[config.mk]
export PLATFORM = asap7
export DESIGN_NAME = fetch_unit
export DESIGN_NICKNAME = d
export VERILOG_FILES = /design/src/rtl/mips_pkg.sv /design/src/rtl/next_pc_sel.sv /design/src/rtl/fetch_unit.sv
export SDC_FILE = /design/constraint.sdc
export NUM_CORES = 1
export LEC_CHECK = 0
export ABC_AREA = 1
export BUFFER_PORTS_ARGS = -buffer_cell BUFx4_ASAP7_75t_R
export CAP_MARGIN = 20
export CORE_UTILIZATION = 25
export CORNER = BC
export DETAILED_ROUTE_END_ITERATION = 6
export PLACE_DENSITY = 0.52
export RECOVER_POWER = 100
export SLEW_MARGIN = 20
export SYNTH_ARGS = -nofsm -noshare
export SYNTH_HDL_FRONTEND = slang
export SYNTH_HIERARCHICAL = 1
export SYNTH_MINIMUM_KEEP_SIZE = 0
export SYNTH_SLANG_ARGS = --single-unit
[constraint.sdc]
# times in ps, capacitances in fF
create_clock -name clk -period 572 [get_ports clk]
set_input_delay 85.8 -clock clk [delete_from_list [all_inputs] [get_ports clk]]
set_output_delay 85.8 -clock clk [all_outputs]
set_load 2 [all_outputs]
[src/rtl/mips_pkg.sv]
// mips_pkg: definitions shared by the MIPS instruction-fetch stage.
//   - fetch_state_t : fetch FSM states. S_FAULT is present only when
//                     FETCH_MISALIGN_TRAP_EN is defined.
//   - DEFAULT_RESET_PC : default program counter after reset.
//   - Bit-position constants for the instruction fields op, funct,
//     imm16 and target26.
//   - sext_imm16() : sign-extends a 16-bit immediate to 32 bits.
// Configuration macro: FETCH_MISALIGN_TRAP_EN.
package mips_pkg;

  typedef enum logic [1:0] {
    S_REQ   = 2'd0,
    S_VALID = 2'd1
`ifdef FETCH_MISALIGN_TRAP_EN
    , S_FAULT = 2'd2
`endif
  } fetch_state_t;

  localparam logic [31:0] DEFAULT_RESET_PC = 32'h0000_0000;

  localparam int OP_MSB     = 31;
  localparam int OP_LSB     = 26;
  localparam int FUNCT_MSB  = 5;
  localparam int FUNCT_LSB  = 0;
  localparam int IMM_MSB    = 15;
  localparam int IMM_LSB    = 0;
  localparam int TARGET_MSB = 25;
  localparam int TARGET_LSB = 0;

  function automatic logic [31:0] sext_imm16(input logic [15:0] imm);
    return {{16{imm[15]}}, imm};
  endfunction

endpackage

[src/rtl/next_pc_sel.sv]
// next_pc_sel: purely combinational next-PC selection for the fetch stage.
// Priority order: jr, then jump, then taken branch, then sequential.
// Ports:
//   pc_plus4  in  32  address of the current instruction plus 4
//   instr     in  32  current instruction word
//   branch    in  1   the current instruction is a conditional branch
//   ne        in  1   branch on not-equal; the zero test is inverted
//   jump      in  1   j/jal
//   jr        in  1   jr/jalr
//   zero      in  1   ALU zero flag
//   jr_target in  32  register-source target for jr/jalr
//   next_pc   out 32  selected next PC, not yet alignment-adjusted
module next_pc_sel
  import mips_pkg::*;
(
  input  logic [31:0] pc_plus4,
  input  logic [31:0] instr,
  input  logic        branch,
  input  logic        ne,
  input  logic        jump,
  input  logic        jr,
  input  logic        zero,
  input  logic [31:0] jr_target,
  output logic [31:0] next_pc
);

  logic        branch_taken;
  logic [31:0] branch_target;
  logic [31:0] jump_target;
  logic        unused_op;

  // The opcode field is decoded upstream, so this block never reads it.
  assign unused_op = ^instr[OP_MSB:OP_LSB];

  // For bne, ne inverts the zero test, so one XOR covers beq and bne.
  assign branch_taken  = branch & (zero ^ ne);
  assign branch_target = pc_plus4 + (sext_imm16(instr[IMM_MSB:IMM_LSB]) << 2);
  assign jump_target   = {pc_plus4[31:28], instr[TARGET_MSB:TARGET_LSB], 2'b00};

  always_comb begin
    next_pc = pc_plus4;
    if (jr) begin
      next_pc = jr_target;
    end else if (jump) begin
      next_pc = jump_target;
    end else if (branch_taken) begin
      next_pc = branch_target;
    end
  end

endmodule

[src/rtl/fetch_unit.sv]
// fetch_unit: instruction-fetch stage of the MIPS core. This block owns the
// program counter. It fetches one instruction at a time using an imem
// request/acknowledge handshake. It holds the instruction until the datapath
// retires it, and then loads the next PC.
// Parameter: RESET_PC, the word-aligned PC loaded on reset.
// Ports:
//   clk, reset            clock; synchronous active-high reset
//   imem_req/imem_addr    fetch request and address (address is always pc)
//   imem_ack/imem_rdata   memory response and instruction word
//   instr_valid/instr     registered instruction for the current pc
//   pc/pc_plus4           current PC and PC+4, both registered
//   retire                the datapath has finished the current instruction
//   branch/ne/jump/jr     decoder redirect controls
//   zero                  ALU zero flag
//   jr_target             register target for jr/jalr
//   fetch_fault           misaligned-target trap
// Configuration macro: FETCH_MISALIGN_TRAP_EN. When it is defined, a
// misaligned next PC traps into S_FAULT. When it is undefined, bits [1:0]
// of the next PC are forced to zero.
module fetch_unit
  import mips_pkg::*;
#(
  parameter logic [31:0] RESET_PC = DEFAULT_RESET_PC
)(
  input  logic        clk,
  input  logic        reset,
  output logic        imem_req,
  output logic [31:0] imem_addr,
  input  logic        imem_ack,
  input  logic [31:0] imem_rdata,
  output logic        instr_valid,
  output logic [31:0] instr,
  output logic [31:0] pc,
  output logic [31:0] pc_plus4,
  input  logic        retire,
  input  logic        branch,
  input  logic        ne,
  input  logic        jump,
  input  logic        jr,
  input  logic        zero,
  input  logic [31:0] jr_target,
  output logic        fetch_fault
);

  fetch_state_t state, state_next;
  logic         load_instr;
  logic         load_pc;
  logic         fault_flag;
  logic [31:0]  next_pc_raw;
  logic [31:0]  next_pc;

  next_pc_sel u_next_pc_sel (
    .pc_plus4  (pc_plus4),
    .instr     (instr),
    .branch    (branch),
    .ne        (ne),
    .jump      (jump),
    .jr        (jr),
    .zero      (zero),
    .jr_target (jr_target),
    .next_pc   (next_pc_raw)
  );

`ifdef FETCH_MISALIGN_TRAP_EN
  // A misaligned target is kept in pc so that the trap handler can see it.
  assign next_pc = next_pc_raw;
`else
  assign next_pc = {next_pc_raw[31:2], 2'b00};
`endif

  assign imem_addr   = pc;
  assign fetch_fault = fault_flag;

  // The state register. Reset abandons any outstanding request.
  always_ff @(posedge clk) begin
    if (reset) begin
      state <= S_REQ;
    end else begin
      state <= state_next;
    end
  end

  // Next-state logic and Moore outputs. An ack outside S_REQ is ignored,
  // and so is a retire outside S_VALID.
  always_comb begin
    state_next  = state;
    load_instr  = 1'b0;
    load_pc     = 1'b0;
    imem_req    = 1'b0;
    instr_valid = 1'b0;
    fault_flag  = 1'b0;
    case (state)
      S_REQ: begin
        imem_req = 1'b1;
        if (imem_ack) begin
          load_instr = 1'b1;
          state_next = S_VALID;
        end
      end
      S_VALID: begin
        instr_valid = 1'b1;
        if (retire) begin
          load_pc    = 1'b1;
          state_next = S_REQ;
`ifdef FETCH_MISALIGN_TRAP_EN
          if (next_pc[1:0] != 2'b00) begin
            state_next = S_FAULT;
          end
`endif
        end
      end
`ifdef FETCH_MISALIGN_TRAP_EN
      S_FAULT: begin
        fault_flag = 1'b1;
      end
`endif
      default: begin
        state_next = S_REQ;
      end
    endcase
  end

  // Datapath registers. pc_plus4 is registered together with pc, so it
  // changes only when pc changes and never glitches.
  always_ff @(posedge clk) begin
    if (reset) begin
      pc       <= RESET_PC;
      pc_plus4 <= RESET_PC + 32'd4;
      instr    <= 32'd0;
    end else begin
      if (load_instr) begin
        instr <= imem_rdata;
      end
      if (load_pc) begin
        pc       <= next_pc;
        pc_plus4 <= next_pc + 32'd4;
      end
    end
  end

endmodule

### Word level (Yosys, flattened, before mapping)

Cells that the tools add are included.

| cells by class | value |
|---|---|
| add/sub/neg operators | 2 |
| eq/ne operators | 3 |
| muxes and demuxes | 12 |
| bitwise operators | 2 |
| reduce and logical (&&, ||, !) cells | 2 |

Operator list:

| operator | number |
|---|---|
| 32-bit 2-to-1 mux | 3 |
| 32-bit by 3-bit adder with 32-bit output, second input constant | 1 |
| 32-bit adder | 1 |
| 1-bit 2-to-1 mux | 6 |
| 2-bit 2-to-1 mux | 2 |
| 2-bit inequality test, second input constant | 2 |
| 2-bit one-hot mux with 2 select lines | 1 |
| 2-bit by 1-bit equality test with 1-bit output, second input constant | 1 |
| 2-bit logical NOT | 1 |
| 2-bit AND reduction | 1 |
| 1-bit AND | 1 |
| 1-bit bitwise XOR | 1 |

| word-level totals | value |
|---|---|
| register bits | 96 |

### Depth between registers and ports, before layout

Gate-level depths: netlist (run 1).

| depth | value |
|---|---|
| depth in word-level cells | 6 |
| depth in mapped cells | 20 |
| gate-level depth less buffers | 19 |

### Cells and area by module

The synthesis (run 1) kept the hierarchy.

Modules (own cells, without submodules):

| module | instances | cells an instance | area an instance (µm²) |
|---|---|---|---|
| fetch_unit | 1 | 649 | 74.883 |
| next_pc_sel | 1 | 582 | 62.679 |

### Worst setup path before layout (run 1)

OpenSTA, ideal clock, no wires.

| timing path | value |
|---|---|
| path type | flip-flop to flip-flop |
| start | reg instr[0] |
| end | reg pc_plus4[17] |
| data arrival time | 333.2 ps |
| required time | 558.1 ps |
| path slack | 225.0 ps |
| cell stages (with the launch flop) | 18 |
| path buffers | 0 |
| clock period less this slack | 347.0 ps |
| cells stage by stage | DFFHQNx1 > INVx1 > NAND2x1 > INVx1 > FAx1 > INVx1 > AOI21x1 > NOR2x1 > OAI21x1 > XOR2x2 > NAND2x1 > AOI22x1 > NAND2x1 > NOR2x1 > NAND2x1 > NOR2x2 > OR3x1 > AOI21x1 |

| between the ends | value |
|---|---|
| cells in the longest elaborated chain, start to end | 5 |

Ends and longest elaborated chain:

| element | line | text |
|---|---|---|
| from (decl) | fetch_unit.sv:32 | `output logic [31:0] instr,` |
| from (signal assigned) | fetch_unit.sv:132 | `instr <= imem_rdata;` |
| 32-bit adder | next_pc_sel.sv:37 | `assign branch_target = pc_plus4 + (sext_imm16(instr[IMM_MSB:IMM_LSB]) << 2);` |
| 32-bit 2-to-1 mux | next_pc_sel.sv:46 | `end else if (branch_taken) begin` |
| 32-bit 2-to-1 mux | next_pc_sel.sv:44 | `end else if (jump) begin` |
| 32-bit 2-to-1 mux | next_pc_sel.sv:42 | `if (jr) begin` |
| via next_pc_raw[14] | fetch_unit.sv:49 | `logic [31:0] next_pc_raw;` |
| 32-bit by 3-bit adder with 32-bit output | fetch_unit.sv:136 | `pc_plus4 <= next_pc + 32'd4;` |
| to (signal assigned) | fetch_unit.sv:128 | `pc_plus4 <= RESET_PC + 32'd4;` |
| to (signal assigned) | fetch_unit.sv:136 |  |
| to (decl) | fetch_unit.sv:34 | `output logic [31:0] pc_plus4,` |

The timed path passes the listed nets, and every way through them passes these cells.
A chain may end at the register's enable or synchronous reset.

### Worst setup path after layout (run 1)

| timing path | value |
|---|---|
| start | reg state[0] |
| end | reg pc_plus4[7] |

| between the ends | value |
|---|---|
| cells in the longest elaborated chain, start to end | 2 |

Ends and longest elaborated chain:

| element | line | text |
|---|---|---|
| from (decl) | fetch_unit.sv:45 | `fetch_state_t state, state_next;` |
| from (signal assigned) | fetch_unit.sv:79 | `state <= state_next;` |
| 2-bit by 1-bit equality test with 1-bit output | fetch_unit.sv:92 | `case (state)` |
| 1-bit 2-to-1 mux | fetch_unit.sv:92 |  |

No other way between the ends.

==> results of run 1 <==
-- final cells by class --
type | count | share of cell area (%)
Tie cell | 7 | 0.194
Clock inverter | 3 | 0.204
Clock buffer | 13 | 1.34
Sequential cell | 93 | 17.2
Multi-Input combinational cell | 833 | 59.2
Inverter | 210 | 5.88
Tap cell | 172 | 3.18
Timing Repair Buffer | 199 | 12.8
-- routing by layer --
metal | track usage, % | vias to the layer above | part of all wire (%)
M7 | 0 | - | 0
M6 | 0 | 0 | 0
M5 | 1.93 | 0 | 3.8
M4 | 1.90 | 140 | 7.1
M3 | 14.4 | 501 | 47
M2 | 17.5 | 5870 | 43
M1 | - | 4163 | -
-- flip-flops by register name, summed over array words and instances (netlist names) --
register   cells
imem_addr     30
instr         32
pc_plus4      30
state          1
-- layout by cell type, fill, tap and decap left out, types with 13 or more instances in the layout --
cell type  count
INVx1        206
BUFx4        193
NAND2x1      166
NOR2x1       124
AOI21x1      121
DFFHQNx1      93
OAI21x1       69
OA211x2       52
OA21x2        52
NOR2x2        28
XOR2x2        28
XNOR2x2       27
AND2x2        24
NAND2x2       22
AND3x1        21
AOI221x1      16
AO21x1        15
NAND3x1       13
AOI22x1       13
-- where the power goes --
part           switching [mW]  internal, mW  total, mW
registers             0.00838         0.267      0.275
clock network          0.0946        0.0979      0.193
logic                   0.171         0.133      0.304
total                   0.274         0.498      0.772
-- per-stage QoR --
| step | util (%) | instances | setup slack [ps] | power (mW) |
|---|---|---|---|---|
| 4_1_cts | 29.1 | 1530 | 161 | 0.777 |
| 5_1_grt | 29.0 | 1530 | 73.2 | 0.796 |
| 3_3_place_gp | 28.6 | 1514 | 168 | 0.587 |
| 3_5_place_dp | 28.6 | 1514 | 165 | 0.588 |
| 2_1_floorplan | - | 1234 | 225 | 0.515 |
| 6_report | 29.0 | 1530 | 92.3 | 0.772 |
-- worst max path at each step --
stage / slack [ps] / end / cells after the start / from
2_1_floorplan: 225 / pc_plus4[17] / 17 / instr[0]
6_report: 92 / pc_plus4[7] / 6 / state[0]
3_5_place_dp: 165 / pc_plus4[31] / 18 / instr[15]
4_1_cts: 161 / pc_plus4[31] / 18 / instr[15]
3_3_place_gp: 168 / pc_plus4[31] / 18 / instr[15]
5_1_grt: 73 / pc_plus4[7] / 6 / state[0]
-- worst reg2reg max path: stages (launching register included) --
cell      delay [ps]
DFFHQNx1          48
INVx1             44
NAND2x1          171
INVx2            111
NAND2x1           66
OAI21x1           14
AOI21x1           14
==> reports/results.txt, run 1 <==
Area of the multi-input gates = 93.2 um2
FF-to-FF End = pc_plus4[7]
Layout area overhead = 14.8%
Slew HR = 2.20%
Clock tree from TritonCTS = done
Num CTS Buffers = 9
Initial DRT Pass Iterations = 3
Synthesized cell area = 137 um2
Fin Clk Skew = 3.33 ps
M4 WL = 283 um
Critical Path Start Type = flop
Sequential Area = 27.1 um2
Starting Density = 25.3%
Worst setup EP type = flop
M2 WL = 1710 um
Fillers = 2616
ANT nets after route = 0
Yosys warning count = 33
Largest fanout on the critical path = 46
Failing checks = max-capacitance violations
WL M3 = 1870 um
H-Tree Depth = 3
Max Freq = 2080 MHz
GPL Wtd Cong = 0.615
Post-DP HPWL = 3370 um
Clock latency on the worst-skew pair = 44 ps
Worst reg2reg startpoint = state[0]
Worst Path Required = 604 ps
Static Leak = 100 nW
CTS Sinks = 93
Crit-path cells = INVx1 > NAND2x1 > INVx2 > NAND2x1 > OAI21x1 > AOI21x1
Slew @ Worst Pin = 313 ps
DR WL/cell = 2.62 um
Most frequent CP cell = NAND2x1
Detailed-route DRC error count = 0
Boundary pin count = 204
Hold Path End = pc_plus4[2]
Hold_sp = pc_plus4[2]
Post-CTS setup repair buffer count = 0
Worst EP arrival = 512 ps
VDD IR max = 1610 uV
DRT iter0 DRCs = 148
Post-CTS Hold Fix Bufs = 0
Die W = 25.4 um
DIE AREA = 647 um2
Worst hold margin = 35.8 ps
CP delay by family, top = simple AND/OR/NAND/NOR gates
Clock-pin slew on the worst setup and hold paths = 15 ps
Slowest CP cell = NAND2x1
Setup slack, reg-to-reg = 92 ps
Slew Limit Fails = 0
Post-cts resize count = 0
Final net count = 1427
Largest net degree at the start of global routing = 65
Period Utilization, post-route = 83.9%
Final setup viols = 0
First-pass GRT wire length = 5780 um
Hold path depth = 1
Status = complete, but fails checks
Vias in the first global route = 9886
Critical path class = reg -> reg
Layout cell share with drive strength beyond 1 = 34.2%
CP bufs+invs = 2
TNS Setup = 0 ps
Via density = 6.98
Grt ovf = 0
Max_cap viols = 1
CTS Buffer Depth = 2
Die Y = 25.4 um
IO buf count = 194
Final instance area = 157 um2
Syn Area/Cell = 0.112 um2
Hold Crit Class = reg -> reg
Global Route Usage Sum = 7.35%
Power Density = 4900 nW/um2
Vias = 10.7k
Row cnt = 86
Final hold violations = 0
Final min period = 480 ps
Post-Synthesis Cells = 1228
Slowest stage delay, CP = 159 ps
Clock root buffer = BUFx8
RSZ-0062 raised after global routing = no
ANT cells = 0
Worst Reg-to-Reg Cells = 6
Routed wire length = 4010 um
Area of the core = 543 um2
Placed cell area = 155 um2
Note: power is estimated with default switching activity, not from simulation.
==> run 2, diff against run 1 <==
--- a/config.mk
+++ b/config.mk
@@ -11,7 +11,7 @@
 export CORE_UTILIZATION = 25
 export CORNER = BC
 export DETAILED_ROUTE_END_ITERATION = 6
-export PLACE_DENSITY = 0.52
+export PLACE_DENSITY = 0.54
 export RECOVER_POWER = 100
 export SLEW_MARGIN = 20
 export SYNTH_ARGS = -nofsm -noshare
==> constraint.sdc (replaced) <==
# times in ps, capacitances in fF
create_clock -name clk -period 430 [get_ports clk]
set_input_delay 64.5 -clock clk [delete_from_list [all_inputs] [get_ports clk]]
set_output_delay 64.5 -clock clk [all_outputs]
set_load 2 [all_outputs]
==> reports/results.txt, run 2 (same netlist as run 1, synthesis figures left out) <==
Global Route Usage Sum = 7.44% (was 7.35%)
Largest fanout on the critical path = 15 (was 46)
Fillers = 2579 (was 2616)
Die W = 25.4 um (unchanged)
TNS Setup = 0 ps (unchanged)
Register share of total power = 34.2% (was 35.7%)
Initial DRT Pass Iterations = 4 (was 3)
Hold path depth = 1 (unchanged)
Slew Limit Fails = 65 (was 0)
Period Utilization, post-route = 93.7% (was 83.9%)
Reg with most FFs = instr (unchanged)
Worst hold margin = 36.2 ps (was 35.8 ps)
Fin Clk Skew = 3.52 ps (was 3.33 ps)
Critical path class = reg -> reg (unchanged)
Commonest cells after routing, fill and taps aside = INVx1 (207), BUFx4 (194), NAND2x1 (171), NOR2x1 (128), AOI21x1 (121) (was INVx1 (206), BUFx4 (193), NAND2x1 (166), NOR2x1 (124), AOI21x1 (121))
Slew HR = -23.9% (was 2.20%)
Die Y = 25.4 um (unchanged)
Setup slack, reg-to-reg = 27 ps (was 92 ps)
Worst reg2reg startpoint = instr[15] (was state[0])
Slowest stage delay, CP = 46 ps (was 159 ps)
RSZ-0062 raised after global routing = no (unchanged)
Max_cap viols = 1 (unchanged)
NetSw = 0.366 mW (was 0.274 mW)
Layout area overhead = 15.3% (was 14.8%)
Clock root buffer = BUFx8 (unchanged)
ANT nets after route = 0 (unchanged)
Clk pwr share = 27.6% (was 24.9%)
Worst Reg-to-Reg Cells = 19 (was 6)
Via density = 7.03 (was 6.98)
Row cnt = 86 (unchanged)
Switching Share = 34.2% (was 35.5%)
Worst Path Required = 460 ps (was 604 ps)
Post-CTS setup repair buffer count = 0 (unchanged)
Pint = 0.704 mW (was 0.498 mW)
Status = complete, but fails checks (unchanged)
CP delay by family, top = simple AND/OR/NAND/NOR gates (unchanged)
Grt ovf = 0 (unchanged)
Static Leak = 101 nW (was 100 nW)
Worst EP arrival = 433 ps (was 512 ps)
DRT iter0 DRCs = 172 (was 148)
IO buf count = 194 (unchanged)
Clock-pin slew on the worst setup and hold paths = 16 ps (was 15 ps)
Boundary pin count = 204 (unchanged)
VDD IR max = 2610 uV (was 1610 uV)
ANT cells = 0 (unchanged)
Most frequent CP cell = NAND2x1 (unchanged)
Worst setup EP type = flop (unchanged)
Commonest non-fill, non-tap cell in the layout = INVx1 (unchanged)
Vias = 10.8k (was 10.7k)
Final hold violations = 0 (unchanged)
CTS Sinks = 93 (unchanged)
DIE AREA = 647 um2 (unchanged)
GPL Wtd Cong = 0.599 (was 0.615)
Clock latency on the worst-skew pair = 44 ps (about the same)
Final min period = 403 ps (was 480 ps)
Hold_sp = pc_plus4[2] (unchanged)
Vias in the first global route = 9935 (was 9886)
First-pass GRT wire length = 5890 um (was 5780 um)
Placed Cells = 1523 (was 1514)
Starting Density = 25.3% (unchanged)
Max Freq = 2480 MHz (was 2080 MHz)
Post-CTS Hold Fix Bufs = 0 (unchanged)
Area of the core = 543 um2 (unchanged)
Gate power share = 38.2% (was 39.4%)
Placed cell area = 156 um2 (was 155 um2)
Detailed-route DRC error count = 0 (unchanged)
Hold Crit Class = reg -> reg (unchanged)
H-Tree Depth = 3 (unchanged)
Crit-path cells = INVx1 > BUFx2 > XNOR2x2 > NOR2x2 > NAND2x1 > NOR2x1 > NAND2x1 > INVx1 > OAI21x1 > NAND3x1 > AOI21x1 > OAI21x1 > NAND2x1 > NOR2x1 > NAND2x1 > NOR2x1 > NAND2x1 > AOI21x1 > AOI21x1 (was INVx1 > NAND2x1 > INVx2 > NAND2x1 > OAI21x1 > AOI21x1)
Slowest CP cell = INVx1 (was NAND2x1)
Failing checks = max-capacitance violations, max-slew violations (was max-capacitance violations)
Final net count = 1436 (was 1427)
FF-to-FF End = pc_plus4[31] (was pc_plus4[7])
Hold Path End = pc_plus4[2] (unchanged)
Power Density = 6770 nW/um2 (was 4900 nW/um2)
DR WL/cell = 2.63 um (was 2.62 um)
Layout Cells excl Fill = 1539 (was 1530)
Final instance area = 158 um2 (was 157 um2)
Largest register FFs = 32 (unchanged)
CP bufs+invs = 3 (was 2)
Post-DP HPWL = 3390 um (was 3370 um)
Slew @ Worst Pin = 396 ps (was 313 ps)
Num CTS Buffers = 9 (unchanged)
Largest net degree at the start of global routing = 66 (was 65)
Post-cts resize count = 0 (unchanged)
Critical Path Start Type = flop (unchanged)
Clock tree from TritonCTS = done (unchanged)
Final Power = 1.07 mW (was 0.772 mW)
CTS Buffer Depth = 2 (unchanged)
Routed wire length = 4040 um (was 4010 um)
Final setup viols = 0 (unchanged)
Layout cell share with drive strength beyond 1 = 33.9% (was 34.2%)
-- run 2: how the worst max path moves through the flow --
stage               from      endpoint  slack (ps)  cells after the start
4_1_cts         instr[0]  pc_plus4[17]          40                     17
5_1_grt        instr[15]  pc_plus4[28]          11                     19
3_3_place_gp    instr[0]  pc_plus4[17]          48                     17
2_1_floorplan   instr[0]  pc_plus4[17]          83                     17
3_5_place_dp    instr[0]  pc_plus4[17]          45                     17
6_report       instr[15]  pc_plus4[31]          27                     19
-- run 2: power groups by stage --
stage | Combinational [mW] | Clock [mW] | Sequential [mW]
finish | 0.409 | 0.296 | 0.366
global route | 0.426 | 0.309 | 0.367
CTS | 0.409 | 0.300 | 0.366
detailed placement | 0.408 | 0 | 0.377
global placement | 0.407 | 0 | 0.377
floorplan | 0.310 | 0 | 0.375
-- run 2: cell type report --
class                      instances  area, um2  area share (%)
multi-input combinational        833       92.7            58.6
sequential                        93       27.1            17.1
timing repair buffer             208       21.0            13.3
inverter                         210       9.24            5.84
tap                              172       5.02            3.17
clock buffer                      14       2.67            1.69
tie                                7      0.306           0.193
clock inverter                     2      0.219           0.138
-- run 2: per-stage QoR --
step                      setup WS, ps  util (%)
after floorplan                   83.0         -
after global placement            48.0      28.8
after detailed placement          45.2      28.8
after CTS                         39.6      29.3
after global routing              11.1      29.1
final                             26.9      29.1
-- run 2: layer usage --
layer	routed length, um	GRT usage (%)	vias up
M4	299	2.05	125
M6	0	0	0
M5	123	1.60	0
M1	-	-	4180
M3	1920	14.8	553
M7	0	0	-
M2	1700	17.7	5957
-- run 2: worst reg2reg max path, stage by stage (launching register included) --
cell,delay [ps]
DFFHQNx1,41
INVx1,46
BUFx2,51
XNOR2x2,37
NOR2x2,15
NAND2x1,16
NOR2x1,18
NAND2x1,18
INVx1,10
OAI21x1,9
NAND3x1,11
AOI21x1,11
OAI21x1,16
NAND2x1,20
NOR2x1,14
NAND2x1,11
NOR2x1,15
NAND2x1,13
AOI21x1,9
AOI21x1,9
==> run 3, diff against run 2 <==
--- a/config.mk
+++ b/config.mk
@@ -5,7 +5,6 @@
 export SDC_FILE = /design/constraint.sdc
 export NUM_CORES = 1
 export LEC_CHECK = 0
-export ABC_AREA = 1
 export BUFFER_PORTS_ARGS = -buffer_cell BUFx4_ASAP7_75t_R
 export CAP_MARGIN = 20
 export CORE_UTILIZATION = 25
==> reports/results.txt, run 3 <==
Layout cell share with drive strength beyond 1 = 46.4% (was 33.9%)
Vias in the first global route = 8545 (was 9935)
Reg with most FFs = instr (unchanged)
ANT nets after route = 0 (unchanged)
DIE AREA = 541 um2 (was 647 um2)
Final min period = 417 ps (was 403 ps)
Period Utilization, post-route = 96.9% (was 93.7%)
Die W = 23.3 um (was 25.4 um)
Clock latency on the worst-skew pair = 53 ps (was 44 ps)
Final net count = 1163 (was 1436)
Largest net degree at the start of global routing = 56 (was 66)
Row cnt = 78 (was 86)
Slowest stage delay, CP = 43 ps (was 46 ps)
First-pass GRT wire length = 5040 um (was 5890 um)
Max_cap viols = 0 (was 1)
TNS Setup = 0 ps (unchanged)
Worst setup EP type = flop (unchanged)
Post-DP HPWL = 2750 um (was 3390 um)
Sequential Area = 27.1 um2 (unchanged)
Setup slack, reg-to-reg = 13 ps (was 27 ps)
Routed wire length = 3490 um (was 4040 um)
Static Leak = 89.3 nW (was 101 nW)
Slew HR = 38.7% (was -23.9%)
Detailed-route DRC error count = 0 (unchanged)
Num CTS Buffers = 9 (unchanged)
Max Freq = 2400 MHz (was 2480 MHz)
Clock tree from TritonCTS = done (unchanged)
Commonest non-fill, non-tap cell in the layout = BUFx4 (was INVx1)
DR WL/cell = 2.79 um (was 2.63 um)
Final hold violations = 0 (unchanged)
Slew Limit Fails = 0 (was 65)
Critical Path Start Type = flop (unchanged)
VDD IR max = 2010 uV (was 2610 uV)
GPL Wtd Cong = 0.580 (was 0.599)
Clock-pin slew on the worst setup and hold paths = 25 ps (was 16 ps)
Area of the multi-input gates = 72.3 um2 (was 92.7 um2)
CP delay by family, top = simple AND/OR/NAND/NOR gates (unchanged)
Placed Cells = 1234 (was 1523)
Clock root buffer = BUFx4 (was BUFx8)
H-Tree Depth = 3 (unchanged)
Fin Clk Skew = 4.70 ps (was 3.52 ps)
Worst Path Required = 470 ps (was 460 ps)
Synthesized cell area = 113 um2 (was 137 um2)
Largest register FFs = 32 (unchanged)
Via density = 7.62 (was 7.03)
RSZ-0062 raised after global routing = no (unchanged)
Hold Crit Class = in -> reg (was reg -> reg)
Post-CTS setup repair buffer count = 0 (unchanged)
CTS Buffer Depth = 2 (unchanged)
Boundary pin count = 204 (unchanged)
IO buf count = 194 (unchanged)
Syn Area/Cell = 0.118 um2 (was 0.112 um2)
CP bufs+invs = 2 (was 3)
Slew @ Worst Pin = 196 ps (was 396 ps)
Crit-path cells = INVx1 > AND2x2 > FAx1 > INVx1 > AO221x1 > AO211x2 > AO21x1 > XNOR2x2 > AND3x1 > OR3x1 > OA21x2 > AND4x1 > AND5x1 > AND5x1 > XNOR2x2 > AOI21x1 (was INVx1 > BUFx2 > XNOR2x2 > NOR2x2 > NAND2x1 > NOR2x1 > NAND2x1 > INVx1 > OAI21x1 > NAND3x1 > AOI21x1 > OAI21x1 > NAND2x1 > NOR2x1 > NAND2x1 > NOR2x1 > NAND2x1 > AOI21x1 > AOI21x1)
Vias = 9526 (was 10.8k)
CTS Sinks = 93 (unchanged)
Slowest CP cell = DFFHQNx1 (was INVx1)
Layout Cells excl Fill = 1250 (was 1539)
Starting Density = 25.3% (about the same)
Layout area overhead = 18.3% (was 15.3%)
Die Y = 23.3 um (was 25.4 um)
Yosys warning count = 33 (unchanged)
Commonest cells after routing, fill and taps aside = BUFx4 (202), INVx1 (118), AO21x1 (105), DFFHQNx1 (93), OA211x2 (80) (was INVx1 (207), BUFx4 (194), NAND2x1 (171), NOR2x1 (128), AOI21x1 (121))
Area of the core = 447 um2 (was 543 um2)
Status = complete, no violations (was complete, but fails checks)
Power Density = 7260 nW/um2 (was 6770 nW/um2)
Grt ovf = 0 (unchanged)
DRT iter0 DRCs = 246 (was 172)
Fillers = 2163 (was 2579)
Post-cts resize count = 0 (unchanged)
ANT cells = 0 (unchanged)
Post-CTS Hold Fix Bufs = 0 (unchanged)
Worst EP arrival = 457 ps (was 433 ps)
Critical path class = reg -> reg (unchanged)
Global Route Usage Sum = 7.61% (was 7.44%)
Largest fanout on the critical path = 6 (was 15)
Final setup viols = 0 (unchanged)
Initial DRT Pass Iterations = 4 (unchanged)
Post-Synthesis Cells = 958 (was 1228)
[run 3: metal layers]
layer	vias up	GRT usage (%)	wire, um
M3	535	15.1	1680
M6	0	0	0
M5	0	1.73	106
M7	-	0	0
M1	3594	-	-
M4	120	3.44	333
M2	5277	16.8	1370
[run 3: path summary, 6_finish.rpt]
kind / startpoint / end / cells after the start
setup reg to reg: instr[0] / pc_plus4[29] / 16
hold / removal: imem_rdata[11] / instr[11] / 2
hold reg to reg: pc_plus4[22] / pc_plus4[22] / 2
setup / recovery: instr[0] / pc_plus4[29] / 16
[run 3: through the flow]
step | hold slack, ps | utilization, % | power, mW | setup WS (ps) | cell area, um2
2_1_floorplan | 43.9 | - | 0.674 | 36.4 | 113
3_3_place_gp | 45.1 | 29.5 | 0.773 | 23.8 | 132
3_5_place_dp | 45.1 | 29.5 | 0.774 | 22.6 | 132
4_1_cts | 30.7 | 30.0 | 0.978 | 16.2 | 134
5_1_grt | 30.0 | 29.9 | 1.00 | 4.08 | 134
6_report | 34.1 | 29.9 | 0.970 | 13.4 | 134
[run 3: power by group]
group / total [mW] / internal (mW) / switching, mW / leakage, nW
sequential: 0.364 / 0.353 / 0.0113 / 15.1
combinational: 0.395 / 0.201 / 0.194 / 72.8
clock: 0.211 / 0.0786 / 0.132 / 1.35
[run 3: worst reg2reg max path, delay by kind of cell (launching register included)]
kind                     cells  stage delay [ps]
AO/OA/AOI/OAI                5              111
XOR/XNOR                     2               50
adder cells (fa/ha/maj)      1               21
buffers and inverters        2               28
flip-flops                   1               43
AND/OR/NAND/NOR              6              152
[run 3: area by class of cell]
class	instances	area share, %
sequential	93	20.3
tap	156	3.40
multi-input combinational	638	54.1
timing repair buffer	222	16.5
clock inverter	5	0.687
tie	7	0.229
inverter	118	3.86
clock buffer	11	0.917
